<file path="src/rtl/if_id_fetch_buffer_if.sv">
// if_id_fetch_buffer_if: fetch-to-decode handshake bundle.
// Carries the fetch push port (IMEM_*) and the ID head port (ID_*),
// plus the hazard/flush controls and the occupancy count.
// slave  : buffer side (consumes IMEM_*, FLUSH, ID_STALL; drives ID_*)
// master : pipeline side (drives IMEM_*, FLUSH, ID_STALL; sees ID_*)
interface if_id_fetch_buffer_if #(
    parameter int DEPTH = 2
);
    localparam int CW = $clog2(DEPTH) + 1;

    logic          IMEM_VALID;
    logic [31:0]   IMEM_PC;
    logic [31:0]   IMEM_INSTR;
    logic          IMEM_READY;
    logic          ID_STALL;
    logic          FLUSH;
    logic          ID_VALID;
    logic [31:0]   ID_PC;
    logic [31:0]   ID_INSTRUCTION;
    logic [CW-1:0] COUNT;

    modport slave (
        input  IMEM_VALID, IMEM_PC, IMEM_INSTR,
        input  ID_STALL, FLUSH,
        output IMEM_READY, ID_VALID, ID_PC,
        output ID_INSTRUCTION, COUNT
    );

    modport master (
        output IMEM_VALID, IMEM_PC, IMEM_INSTR,
        output ID_STALL, FLUSH,
        input  IMEM_READY, ID_VALID, ID_PC,
        input  ID_INSTRUCTION, COUNT
    );
endinterface

</file>
<file path="src/rtl/if_id_fetch_buffer.sv">
// if_id_fetch_buffer: FIFO of {PC, instr} between fetch and ID.
// Ports: CLK, RESET (async, active-high), bus (slave modport) with
// IMEM_VALID/PC/INSTR/READY push side, ID_VALID/PC/INSTRUCTION head,
// ID_STALL, FLUSH and COUNT. Empty buffer presents NOP_INSTR, PC 0.
module if_id_fetch_buffer #(
    parameter int          DEPTH     = 2,
    parameter logic [31:0] NOP_INSTR = 32'h00000013
) (
    input  logic                        CLK,
    input  logic                        RESET,
    if_id_fetch_buffer_if.slave         bus
);
    localparam int AW = $clog2(DEPTH);
    localparam int CW = AW + 1;

    logic [31:0]   r_pc    [DEPTH];
    logic [31:0]   r_instr [DEPTH];
    logic [AW-1:0] r_wptr;
    logic [AW-1:0] r_rptr;
    logic [CW-1:0] r_count;

    logic w_ready;
    logic w_valid;
    logic w_push;
    logic w_pop;

    // Ready depends only on occupancy: no pass-through when full.
    assign w_ready = (r_count != CW'(DEPTH));
    assign w_valid = (r_count != '0);
    assign w_push  = bus.IMEM_VALID & w_ready & ~bus.FLUSH;
    assign w_pop   = w_valid & ~bus.ID_STALL & ~bus.FLUSH;

    always_ff @(posedge CLK or posedge RESET) begin
        if (RESET) begin
            r_wptr  <= '0;
            r_rptr  <= '0;
            r_count <= '0;
        end else if (bus.FLUSH) begin
            r_wptr  <= '0;
            r_rptr  <= '0;
            r_count <= '0;
        end else begin
            if (w_push)
                r_wptr <= r_wptr + 1'b1;
            if (w_pop)
                r_rptr <= r_rptr + 1'b1;
            case ({w_push, w_pop})
                2'b10:   r_count <= r_count + 1'b1;
                2'b01:   r_count <= r_count - 1'b1;
                default: r_count <= r_count;
            endcase
        end
    end

    // Storage needs no reset; validity is tracked by r_count.
    always_ff @(posedge CLK) begin
        if (w_push) begin
            r_pc[r_wptr]    <= bus.IMEM_PC;
            r_instr[r_wptr] <= bus.IMEM_INSTR;
        end
    end

    assign bus.IMEM_READY     = w_ready;
    assign bus.ID_VALID       = w_valid;
    assign bus.ID_PC          = w_valid ? r_pc[r_rptr] : 32'h0;
    assign bus.ID_INSTRUCTION = w_valid ? r_instr[r_rptr] : NOP_INSTR;
    assign bus.COUNT          = r_count;
endmodule

</file>
<file path="src/flat_wrapper.sv">
// flat-port wrapper written by rule: the top's interface ports become plain ports
module if_id_fetch_buffer_flat 
#(
    parameter int          DEPTH     = 2,
    parameter logic [31:0] NOP_INSTR = 32'h00000013
)
  (CLK, RESET, bus_IMEM_VALID, bus_IMEM_PC, bus_IMEM_INSTR, bus_ID_STALL, bus_FLUSH, bus_IMEM_READY, bus_ID_VALID, bus_ID_PC, bus_ID_INSTRUCTION, bus_COUNT);
  if_id_fetch_buffer_if #(.DEPTH(DEPTH)) bus_i ();
  input  logic CLK;
  input  logic RESET;
  input wire logic [$bits(bus_i.IMEM_VALID)-1:0] bus_IMEM_VALID;
  input wire logic [$bits(bus_i.IMEM_PC)-1:0] bus_IMEM_PC;
  input wire logic [$bits(bus_i.IMEM_INSTR)-1:0] bus_IMEM_INSTR;
  input wire logic [$bits(bus_i.ID_STALL)-1:0] bus_ID_STALL;
  input wire logic [$bits(bus_i.FLUSH)-1:0] bus_FLUSH;
  output wire logic [$bits(bus_i.IMEM_READY)-1:0] bus_IMEM_READY;
  output wire logic [$bits(bus_i.ID_VALID)-1:0] bus_ID_VALID;
  output wire logic [$bits(bus_i.ID_PC)-1:0] bus_ID_PC;
  output wire logic [$bits(bus_i.ID_INSTRUCTION)-1:0] bus_ID_INSTRUCTION;
  output wire logic [$bits(bus_i.COUNT)-1:0] bus_COUNT;
  assign bus_i.IMEM_VALID = bus_IMEM_VALID;
  assign bus_i.IMEM_PC = bus_IMEM_PC;
  assign bus_i.IMEM_INSTR = bus_IMEM_INSTR;
  assign bus_i.ID_STALL = bus_ID_STALL;
  assign bus_i.FLUSH = bus_FLUSH;
  assign bus_IMEM_READY = bus_i.IMEM_READY;
  assign bus_ID_VALID = bus_i.ID_VALID;
  assign bus_ID_PC = bus_i.ID_PC;
  assign bus_ID_INSTRUCTION = bus_i.ID_INSTRUCTION;
  assign bus_COUNT = bus_i.COUNT;
  if_id_fetch_buffer #(.DEPTH(DEPTH), .NOP_INSTR(NOP_INSTR)) u_core (.CLK(CLK), .RESET(RESET), .bus(bus_i));
endmodule
</file>
<file path="config.mk">
export PLATFORM = ihp-sg13g2
export DESIGN_NAME = if_id_fetch_buffer_flat
export DESIGN_NICKNAME = d
export VERILOG_FILES = /design/src/rtl/if_id_fetch_buffer_if.sv /design/src/rtl/if_id_fetch_buffer.sv /design/src/flat_wrapper.sv
export SDC_FILE = /design/constraint.sdc
export NUM_CORES = 1
export LEC_CHECK = 0
export ABC_AREA = 1
export BUFFER_PORTS_ARGS = -buffer_cell sg13g2_buf_2
export CAP_MARGIN = 40
export CORE_MARGIN = 20
export CORE_UTILIZATION = 50
export CTS_BUF_LIST = sg13g2_buf_16
export DETAILED_ROUTE_END_ITERATION = 8
export GPL_TIMING_DRIVEN = 0
export PLACE_DENSITY = 0.85
export SETUP_SLACK_MARGIN = 0.1
export SLEW_MARGIN = 20
export SYNTH_ARGS = -nofsm -noshare
export SYNTH_HDL_FRONTEND = slang
export SYNTH_SLANG_ARGS = --single-unit
</file>
<file path="constraint.sdc">
create_clock -name CLK -period 1 [get_ports CLK]
set_input_delay 0.1 -clock CLK [delete_from_list [all_inputs] [get_ports CLK]]
set_output_delay 0.1 -clock CLK [all_outputs]
set_load 0.01 [all_outputs]
</file>
==> flow_summary_export.csv, run 1 <==
group,metric,value,unit
run_status,status,"complete, but fails checks",
run_status,violations,"max-fanout violations, negative setup slack",
setup_path,path_delay_family,"buffers and inverters",
logic_synthesis,ys_types,19,
setup_path,arrival,1.58,ns
place,port_buffers,136,
sta,max_freq,696,MHz
setup_path,max_stage_delay,0.20,ns
setup_path,critPathMaxFanout,8,
routing,drt-pass1-iter-count,5,
floorplanning,dieWidth,194,um
power,power.density,1480,mW/mm^2
sta,slew_violations,0,
floorplanning,core_area,0.0226,sq mm
logic_synthesis,synth_top_area_cell,"dfrbpq_1",
layout,fin_cells,1212,
power,pwr-share-comb,32.6,%
power,irDropWorstVdd,22900,uV
place,gp_congestion,0.529,
setup_path,critPathKind,"flop to flop",
power,p_int,22.9,mW
cts,cts_tree,"built",
setup_path,cpMostUsedCell,"buf_16",
setup_path,cp-startpoint,"u_core.bus.COUNT[0]",
setup_path,path_buf_inv,10,
setup_path,critPathLaunchType,"flop",
cts,numCtsBuffers,49,
logic_synthesis,ys.warnings.count,1,
setup_path,path_cells,"buf_8, inv_4, nand2_2, nand2_2, inv_2, nand3_1, buf_4, buf_16, buf_16, buf_16, buf_16, buf_16, buf_1, o21ai_1",
setup_path,crit_slowest_cell,"dfrbpq_2",
setup_path,rr_startpoint,"u_core.bus.COUNT[0]",
logic_synthesis,seq_area_frac_synth,54.7,%
layout,areaGrowthSynthToFinish,83.0,%
logic_synthesis,synth_top_area_share,54.7,%
power,p_sw,9.19,mW
power,leakagePower,411,nW
routing,dr.first_iter.drc_count,1043,
sta,min_period,1.44,ns
grt,grt_pass1_vias,7016,
sta,maxSlewHeadroom,90.7,%
logic_synthesis,synthTopCellsByCount,"190 x o21ai_1, 145 x nand2_1, 133 x inv_1",
layout,finish.net_count,1278,
power,p_seq_share,36.7,%
layout,layout-drive-gt1-share,37.1,%
job,max_cap_violations,0,
hold_path,min_path_type,"input pin to flop",
place,dp_cells,1044,
cts,clockRootBuffer,"buf_16",
floorplanning,rows,39,
routing,ant_nets,0,
floorplanning,die_h,194,um
logic_synthesis,syn_avg_cell_area,16.1,sq um
grt,grt_use_total,13.1,%
cts,htreeDepth,5,
sta,setup_slack,-0.436,ns
hold_path,min_from,"bus_IMEM_PC[7]",
grt,grt_pass1_wl,54.3,mm
logic_synthesis,synth-seq-cells,132,
logic_synthesis,syn_area,0.0118,sq mm
grt,grt_antenna_before_repair,0,
floorplanning,start_util,52.3,%
cts,clock_sinks,132,
sta,rsz0062_at_grt,"true",
sta,post-route-period-util,144,%
routing,wl_per_cell,39.6,um
power,total_power,32.0,mW
sta,finalHoldViolations,0,
cts,cts_buffer_depth,3,
sta,fin_worst_skew,0.00794,ns
layout,antenna_cells,0,
place,post-place-ws,-0.888,ns
sta,hold-worst-slack,0.0198,ns
logic_synthesis,yosysMostFrequentCell,"o21ai_1",
routing,routed-via-count,8108,
routing,drt-total-wl,48.0,mm
cts,insertion_delay,0.30,ns
setup_path,critPathRequiredTime,1.15,ns
routing,via_per_inst,6.69,
sta,worstMarginPinSlew,0.233,ns
power,p_clk_share,30.7,%
sta,drv_fanout,1,
grt,overflow,0,
floorplanning,io_pins,137,
logic_synthesis,ys.flop_type,"dfrbpq_1",
logic_synthesis,synth_area_leaders,"dfrbpq_1 55%, o21ai_1 15%, nand2_1 8.9%, inv_1 6.1%, a21oi_1 4.8%",
place,hpwl,19.5,mm
sta,setup_violations,196,
floorplanning,taps,0,
power,switching_share,28.7,%
setup_path,crit_path_end_kind,"flop",
layout,fillers,308,
grt,grt_max_degree,17,
routing,drc_errors,0,
floorplanning,dieArea,0.0375,sq mm
logic_synthesis,syn_inst,732,
cts,clkSlewWorstSetupHoldPaths,0.02,ns
-- registers in the layout (all words and copies together) (netlist names) --
name              count
u_core.r_wptr         1
u_core.bus.COUNT      2
u_core.r_rptr         1
u_core.r_instr       64
u_core.r_pc          64
-- power by group through the flow --
stage / combinational, mW / sequential, mW / clock [mW]
2_1_floorplan: 3.46 / 11.1 / 0
3_3_place_gp: 5.26 / 11.2 / 0
3_5_place_dp: 5.71 / 11.3 / 0
4_1_cts: 7.84 / 11.4 / 9.49
5_1_grt: 11.0 / 11.9 / 10.0
6_report: 10.4 / 11.8 / 9.84
-- worst reg2reg max path: cells and delay by family (launching register included) --
family          cells  stage delay, ns
buf+inv            10            0.72
simple gates        3            0.23
flops               1            0.20
compound gates      1            0.13
-- logic make-up (layout without fill, tap and decap cells) --
kind of cell,after synthesis,count (layout),synth area share (%)
simple gates,158,158,9.94
xor+xnor,1,1,0.123
buf+inv,187,540,15.7
compound gates,253,253,19.4
other cells,1,128,0.0614
flops,132,132,54.7
-- final cells by class --
| class | count | area (sq um) | share of cell area, % |
|---|---|---|---|
| inverter | 136 | 753 | 3.48 |
| tie | 128 | 929 | 4.30 |
| sequential | 132 | 6470 | 29.9 |
| clock buffer | 49 | 2220 | 10.3 |
| clock inverter | 5 | 27.2 | 0.126 |
| timing repair buffer | 299 | 5490 | 25.4 |
| multi-input combinational | 412 | 3890 | 18.0 |
| buffer | 51 | 1830 | 8.47 |
-- path summary, 6_finish.rpt --
| path | cells past startpoint | slack, ns | end |
|---|---|---|---|
| setup / recovery | 14 | -0.44 | u_core.r_instr[1][7] |
| hold / removal | 3 | 0.02 | u_core.r_pc[0][7] |
| setup reg to reg | 14 | -0.44 | u_core.r_instr[1][7] |
| hold reg to reg | 2 | 0.29 | u_core.r_instr[1][29] |
| max in group asynchronous | 2 | 0.88 | u_core.r_rptr |
| min in group asynchronous | 2 | 0.10 | u_core.bus.COUNT[0] |
-- metrics by stage --
stage | area (sq um) | TNS, ns | utilization, %
4_1_cts | 20200 | -40.79 | 89.6
2_1_floorplan | 13100 | 0 | -
5_1_grt | 21600 | -70.88 | 95.8
3_3_place_gp | 14300 | -4.85 | 63.3
6_report | 21600 | -57.42 | 95.8
3_5_place_dp | 14700 | -109.06 | 64.9
-- metal layers --
metal | up-vias | GRT usage [%] | wire, um
Metal1 | 3274 | - | -
Metal2 | 3968 | 35.8 | 23700
Metal3 | 848 | 17.5 | 17300
Metal4 | 18 | 1.26 | 6830
Metal5 | - | 0 | 117
-- repair_timing --
action	CTS	global route
pin swaps	23	28
cloned	0	0
hold endpoints to repair	57	3
resized for setup	266	134
hold buffers	38	3
setup endpoints to repair	193	198
setup buffers	41	32
-- cell usage in the layout (no fill, tap or decap) --
| master | count |
|---|---|
| dfrbpq_2 | 3 |
| nand3_1 | 7 |
| o21ai_1 | 190 |
| nand2_2 | 94 |
| dfrbpq_1 | 129 |
| buf_8 | 38 |
| buf_4 | 7 |
| buf_16 | 140 |
| tiehi | 128 |
| inv_4 | 1 |
| a21oi_1 | 50 |
| nand4_1 | 1 |
| dlygate4sd3_1 | 41 |
| a21oi_2 | 13 |
| buf_1 | 25 |
| buf_2 | 148 |
| inv_2 | 4 |
| nor2_2 | 2 |
| xor2_1 | 1 |
| nor2_1 | 1 |
| inv_1 | 136 |
| nand2_1 | 53 |
Power figures use the tool's default switching activity.
==> inputs of run 2 (changes only) <==
Settings changed: SETUP_SLACK_MARGIN 0.1 to 0.2.
==> run 2 against run 1 <==
Compared with the run above: the flow now stops in global routing (5_1_grt); synthesized cell count unchanged; synthesized area unchanged.
==> flow_summary_export.csv, run 2 <==
group,metric,value,unit
cts,clockRootBuffer,"buf_16",
logic_synthesis,ys_types,19,
logic_synthesis,ys.warnings.count,1,
place,post-place-ws,-0.863,ns
run_status,lastStage,"global routing (5_1_grt)",
logic_synthesis,ys.flop_type,"dfrbpq_1",
logic_synthesis,synthTopCellsByCount,"190 x o21ai_1, 145 x nand2_1, 133 x inv_1",
place,port_buffers,136,
logic_synthesis,synth_top_area_cell,"dfrbpq_1",
logic_synthesis,synth_area_leaders,"dfrbpq_1 55%, o21ai_1 15%, nand2_1 8.9%, inv_1 6.1%, a21oi_1 4.8%",
logic_synthesis,syn_area,0.0118,sq mm
cts,cts_buffer_depth,3,
run_status,error,"[ERROR DPL-0038] Utilization greater than 100%, impossible to legalize",
sta,worst_endpoint_kind,"top-level output",
cts,clock_sinks,132,
logic_synthesis,synth-seq-cells,132,
logic_synthesis,syn_inst,732,
floorplanning,io_pins,137,
logic_synthesis,seq_area_frac_synth,54.7,%
run_status,status,"did not finish",
place,dpl-instance-area,0.0149,sq mm
place,gp_congestion,0.526,
floorplanning,rows,39,
logic_synthesis,synth_top_area_share,54.7,%
grt,grt_max_degree,17,
cts,numCtsBuffers,49,
cts,htreeDepth,5,
place,hpwl,19.9,mm
logic_synthesis,syn_avg_cell_area,16.1,sq um
logic_synthesis,yosysMostFrequentCell,"o21ai_1",
floorplanning,die_h,194,um
sta,crit_endpoint,"bus_ID_PC[24]",
floorplanning,dieWidth,194,um
floorplanning,start_util,52.3,%
run 2: cell counts after synthesis:
No cell type changed its count.
run 2: cell families after synthesis:
group	after synthesis	synth area share, %
buf+inv	187	15.7
simple gates	158	9.94
flops	132	54.7
compound gates	253	19.4
other cells	1	0.0614
xor+xnor	1	0.123
run 2: metrics by stage:
step                hold WS (ns)  TNS, ns  instances
detailed placement         0.281  -107.63       1044
floorplan                  0.224        0        859
CTS                     0.000663   -32.28       1202
global placement           0.275    -3.54        995
run 2: repair_timing:
action                                  in CTS
gates resized for setup                    329
endpoints found under the setup margin     198
hold endpoints to repair                    66
setup buffers                               60
pin swaps                                   28
hold buffers                                44
==> inputs of run 3 (changes only) <==
Settings changed: CORE_UTILIZATION 50 to 35, CTS_BUF_LIST sg13g2_buf_16 to not set, PLACE_DENSITY 0.85 to not set, PLACE_DENSITY_LB_ADDON set to 0.15, SETUP_SLACK_MARGIN 0.2 to not set.
==> run 3 against run 2 <==
Compared with the run above: the flow now finishes, with violations (max-fanout violations, negative setup slack).
==> flow_summary_export.csv, run 3 (synthesized netlist as in run 1, its figures left out) <==
group,metric,value,unit
power,switching_share,24.9,%
sta,min_period,1.34,ns
layout,antenna_cells,0,
power,power.density,1300,mW/mm^2
routing,via_per_inst,4.88,
setup_path,crit_slowest_cell,"dfrbpq_2",
setup_path,crit_path_end_kind,"primary output",
routing,drt-total-wl,29.6,mm
layout,most-common-layout-cells,"190 x o21ai_1, 145 x buf_2, 134 x inv_1, 129 x dfrbpq_1, 128 x tiehi",
setup_path,path_delay_family,"buffers and inverters",
sta,maxSlewHeadroom,92.8,%
grt,grt_pass1_vias,6600,
layout,fin_cells,1229,
routing,ant_nets,0,
routing,drt-pass1-iter-count,4,
power,p_seq_share,41.8,%
sta,slew_violations,0,
floorplanning,taps,0,
cts,clkSlewWorstSetupHoldPaths,0.02,ns
setup_path,critPathKind,"flop to primary output",
run_status,status,"complete, but fails checks",
grt,grt_pass1_wl,45.4,mm
floorplanning,dieArea,0.0501,sq mm
routing,wl_per_cell,24.1,um
power,irDropWorstVdd,19900,uV
hold_path,min_path_cells,6,
grt,grt_use_total,7.93,%
setup_path,critPathLaunchType,"flop",
grt,grtUsagemetal4,0.0697,%
place,post-place-ws,-0.880,ns
setup_path,ff2ff_setup_slack,-0.34,ns
setup_path,ff2ff_path_depth,13,
hold_path,worst_hold_path.endpoint,"u_core.bus.COUNT[1]",
layout,layout-drive-gt1-share,34.1,%
routing,drc_errors,0,
grt,top_usage_layer,"Metal2",
sta,setup_violations,195,
place,dp_cells,1044,
power,p_sw,6.75,mW
setup_path,max_stage_delay,0.20,ns
setup_path,critPathRequiredTime,0.90,ns
setup_path,path_cells,"nor2_2, inv_2, buf_8, buf_16, buf_16, buf_16, o21ai_1, a21oi_2, buf_2",
hold_path,min_path_type,"input pin to flop",
sta,post-route-period-util,134,%
grt,grt_max_degree,17,
place,dpl-instance-area,0.0143,sq mm
sta,fin_worst_skew,0.00812,ns
cts,clockRootBuffer,"buf_8",
power,p_clk_share,24.9,%
routing,wirelength_metal2,16.5,mm
place,gp_congestion,0.540,
floorplanning,io_pins,137,
hold_path,min_from,"bus_FLUSH",
routing,route.metal4.wl,214,um
setup_path,rr_startpoint,"u_core.bus.COUNT[0]",
job,max_cap_violations,0,
setup_path,reg2reg_to,"u_core.r_pc[1][14]",
layout,layout_commonest_cell,"o21ai_1",
cts,insertion_delay,0.37,ns
power,leakagePower,972,nW
grt,use_metal2,19.7,%
power,total_power,27.1,mW
cts,cts_buffer_depth,3,
power,p_int,20.4,mW
routing,dr_wl_metal3,12.9,mm
place,hpwl,20.2,mm
floorplanning,rows,47,
place,port_buffers,136,
sta,rsz0062_at_grt,"true",
sta,worstMarginPinSlew,0.181,ns
sta,max_freq,747,MHz
layout,areaGrowthSynthToFinish,77.0,%
setup_path,path_buf_inv,6,
run_status,violations,"max-fanout violations, negative setup slack",
setup_path,arrival,1.24,ns
grt,grt_use_metal3,12.7,%
routing,routed-via-count,6001,
routing,dr.first_iter.drc_count,167,
cts,clock_sinks,132,
layout,finish.net_count,1296,
floorplanning,start_util,36.3,%
setup_path,critPathMaxFanout,8,
floorplanning,die_h,224,um
cts,htreeDepth,5,
floorplanning,core_area,0.0326,sq mm
floorplanning,dieWidth,224,um
sta,finalHoldViolations,0,
cts,cts_tree,"built",
sta,drv_fanout,1,
grt,overflow,0,
setup_path,cpMostUsedCell,"buf_16",
grt,grt_antenna_before_repair,0,
cts,numCtsBuffers,49,
power,pwr-share-comb,33.3,%
layout,post-route-cell-area,0.0209,sq mm
sta,setup_slack,-0.338,ns
==> run 3: power by group through the flow <==
stage | Sequential, mW | Combinational (mW) | Clock, mW
finish | 11.3 | 9.03 | 6.74
global route | 11.5 | 9.89 | 7.09
CTS | 11.3 | 8.63 | 6.80
detailed placement | 11.2 | 5.62 | 0
global placement | 11.2 | 5.31 | 0
floorplan | 11.1 | 3.32 | 0
==> run 3: how the worst max path moves through the flow <==
stage,startpoint,to,slack (ns),cells past startpoint
global placement,u_core.bus.COUNT[0],bus_ID_PC[11],-0.22,7
finish,u_core.bus.COUNT[1],bus_ID_PC[11],-0.34,9
detailed placement,u_core.bus.COUNT[0],u_core.r_pc[0][6],-0.88,12
floorplan,u_core.bus.COUNT[0],u_core.r_instr[0][10],0.03,9
global route,u_core.bus.COUNT[1],bus_ID_PC[18],-0.46,9
CTS,u_core.bus.COUNT[0],bus_ID_PC[1],-0.34,9
==> run 3: worst register-to-register path, delay by kind of cell, from the launching register on <==
kind                   cells  stage delay (ns)
DFF                        1             0.20
AOI/OAI and AO/OA          1             0.08
buffers and inverters      9             0.68
and+or+nand+nor            3             0.24
==> run 3: repair_timing <==
| action | in CTS | in global routing |
|---|---|---|
| hold buffers | 67 | 0 |
| endpoints found under the setup margin | 194 | 200 |
| setup buffers | 68 | 34 |
| endpoints found under the hold margin | 136 | 0 |
| gates resized for setup | 315 | 90 |
| pin swaps | 24 | 31 |
==> run 3: area by class of cell <==
cell class	instances	area, sq um
buffer	41	1460
clock buffer	49	1500
clock inverter	4	21.8
fill	1570	11700
inverter	136	755
multi-input combinational	412	3800
sequential	132	6470
tie	128	929
timing repair buffer	327	5970
==> run 3: per-layer routing <==
layer   vias up  share of wire (%)
Metal1     3297                  -
Metal4        0               0.72
Metal3       41                 44
Metal2     2663                 56
Metal5        -                  0
==> run 3: stage by stage <==
step | setup TNS (ns) | util (%) | hold WS [ns]
6_report | -49.66 | 64.2 | 0.0402
5_1_grt | -68.17 | 64.2 | 0.0326
4_1_cts | -47.51 | 62.4 | -0.00793
3_5_place_dp | -110.50 | 44.0 | 0.281
3_3_place_gp | -19.21 | 42.9 | 0.277
2_1_floorplan | 0 | - | 0.224
==> inputs of run 4 (changes only) <==
Settings changed: GPL_TIMING_DRIVEN 0 to not set.
==> run 4 against run 3 <==
Compared with the run above: the flow still finishes with violations (max-fanout violations, negative setup slack); clock-buffer cell count is the same; die area stayed put; worst hold slack worse by 0.026 ns; largest power group unchanged; critical path depth shrank 1; setup slack gained 0.12 ns; via count shrank 6.1%.
==> flow_summary_export.csv, run 4 (synthesized netlist as in run 1, its figures left out) <==
group,metric,value,unit
layout,antenna_cells,0,
grt,grt_use_total,6.45,%
sta,drv_fanout,1,
floorplanning,die_h,224,um
cts,clkSlewWorstSetupHoldPaths,0.02,ns
cts,clock_sinks,132,
floorplanning,io_pins,137,
grt,grt_pass1_wl,37.7,mm
setup_path,crit_slowest_cell,"dfrbpq_2",
sta,setup_slack,-0.223,ns
layout,finish.net_count,1243,
layout,layout-drive-gt1-share,25.1,%
layout,fin_cells,1176,
sta,worstMarginPinSlew,0.174,ns
setup_path,ff2ff_setup_slack,-0.18,ns
layout,utilization,53.7,%
setup_path,crit_path_end_kind,"primary output",
sta,finalHoldViolations,0,
routing,drc_errors,0,
power,pwr-share-comb,26.8,%
floorplanning,dieArea,0.0501,sq mm
grt,grt_antenna_before_repair,0,
routing,via_per_inst,4.79,
setup_path,arrival,1.12,ns
setup_path,ff2ff_path_depth,11,
sta,maxSlewHeadroom,93.1,%
sta,fin_worst_skew,0.00337,ns
power,total_power,24.5,mW
setup_path,cp-startpoint,"u_core.bus.COUNT[1]",
hold_path,min_path_type,"input pin to asynchronous set/reset pin",
sta,slew_violations,0,
sta,min_period,1.22,ns
routing,drt-pass1-iter-count,4,
cts,clockRootBuffer,"buf_8",
layout,areaGrowthSynthToFinish,48.2,%
setup_path,critPathLaunchType,"flop",
floorplanning,start_util,36.3,%
place,dp_cells,1045,
cts,htreeDepth,5,
setup_path,critPathKind,"flop to primary output",
grt,grt_pass1_vias,6038,
cts,numCtsBuffers,49,
sta,setup_violations,197,
layout,fillers,1859,
setup_path,path_cells,"nor2_2, inv_2, buf_8, buf_16, buf_4, o21ai_1, a21oi_1, buf_2",
layout,layout_commonest_cell,"o21ai_1",
power,p_int,18.6,mW
sta,max_freq,818,MHz
sta,post-route-period-util,122,%
cts,cts_buffer_depth,3,
layout,most-common-layout-cells,"190 x o21ai_1, 146 x buf_2, 143 x nand2_1, 136 x inv_1, 129 x dfrbpq_1",
power,p_clk_share,27.3,%
power,switching_share,24.1,%
grt,grt_max_degree,17,
routing,ant_nets,0,
place,gp_congestion,0.540,
floorplanning,dieWidth,224,um
run_status,status,"complete, but fails checks",
setup_path,critPathRequiredTime,0.90,ns
place,post-place-ws,-0.0242,ns
place,hpwl,17.9,mm
routing,wl_per_cell,20.5,um
cts,insertion_delay,0.36,ns
setup_path,max_stage_delay,0.19,ns
run_status,violations,"max-fanout violations, negative setup slack",
layout,post-route-cell-area,0.0175,sq mm
grt,overflow,0,
sta,tns,-28.37,ns
place,dpl-instance-area,0.0142,sq mm
power,p_seq_share,46.0,%
floorplanning,core_area,0.0326,sq mm
power,power.density,1400,mW/mm^2
sta,hold-worst-slack,0.0144,ns
floorplanning,rows,47,
setup_path,reg2reg_to,"u_core.r_pc[0][2]",
setup_path,critPathMaxFanout,5,
power,leakagePower,1080,nW
routing,routed-via-count,5635,
setup_path,rr_startpoint,"u_core.bus.COUNT[0]",
setup_path,endpoint,"bus_ID_PC[9]",
job,max_cap_violations,0,
cts,cts_tree,"built",
sta,rsz0062_at_grt,"true",
power,p_sw,5.89,mW
routing,drt-total-wl,24.1,mm
floorplanning,taps,0,
routing,dr.first_iter.drc_count,155,
place,port_buffers,136,
power,irDropWorstVdd,19100,uV
-- run 4: changes by cell type in the layout (fill, tap and decap cells not counted), moves of 4 or more --
cell,delta
buf_16,-76
nand2_1,+63
nand2_2,-63
buf_4,+20
a21oi_1,+4
a21oi_2,-4
buf_1,+4
-- run 4: worst min path at each step --
stage / cells after the start / end
final: 2 / u_core.bus.COUNT[0]
after global routing: 2 / u_core.bus.COUNT[1]
after CTS: 2 / u_core.bus.COUNT[1]
after detailed placement: 2 / u_core.r_instr[1][2]
after global placement: 2 / u_core.r_instr[0][11]
after floorplan: 2 / u_core.r_instr[0][10]
-- run 4: area by class of cell --
class / instances / area [sq um] / area share [%]
clock buffer: 49 / 1500 / 8.59
clock inverter: 4 / 21.8 / 0.124
inverter: 136 / 751 / 4.29
multi-input combinational: 412 / 3550 / 20.3
sequential: 132 / 6470 / 37.0
tie: 128 / 929 / 5.31
timing repair buffer: 315 / 4280 / 24.4
-- run 4: repair_timing --
action                                  CTS  global route
setup buffers                             7             8
pin swaps                                 3             7
gates resized for setup                  63            18
hold buffers                             65             0
endpoints found under the setup margin  107           199
endpoints found under the hold margin   131             0
gates cloned                              0             0
-- run 4: worst max-delay path: cells and delay by family, from the launching register on --
| family | cells | cell delay [ns] |
|---|---|---|
| buffers and inverters | 5 | 0.39 |
| flip-flops | 1 | 0.19 |
| AO/OA/AOI/OAI | 2 | 0.13 |
| AND/OR/NAND/NOR | 1 | 0.05 |
-- run 4: metal layers --
metal   share of wire [%]  vias to the layer above  wire length, um  track usage [%]
Metal5                  0                        -                0                0
Metal4               0.85                        0              204                0
Metal3                 44                       31            10600             10.6
Metal2                 55                     2410            13300             15.8
Metal1                  -                     3194                -                -
-- run 4: power groups by stage --
stage	sequential [mW]	combinational [mW]	clock, mW
4_1_cts	11.3	6.35	6.79
2_1_floorplan	11.1	3.32	0
3_5_place_dp	11.3	5.61	0
5_1_grt	11.4	7.35	7.08
6_report	11.2	6.55	6.67
3_3_place_gp	11.3	5.55	0
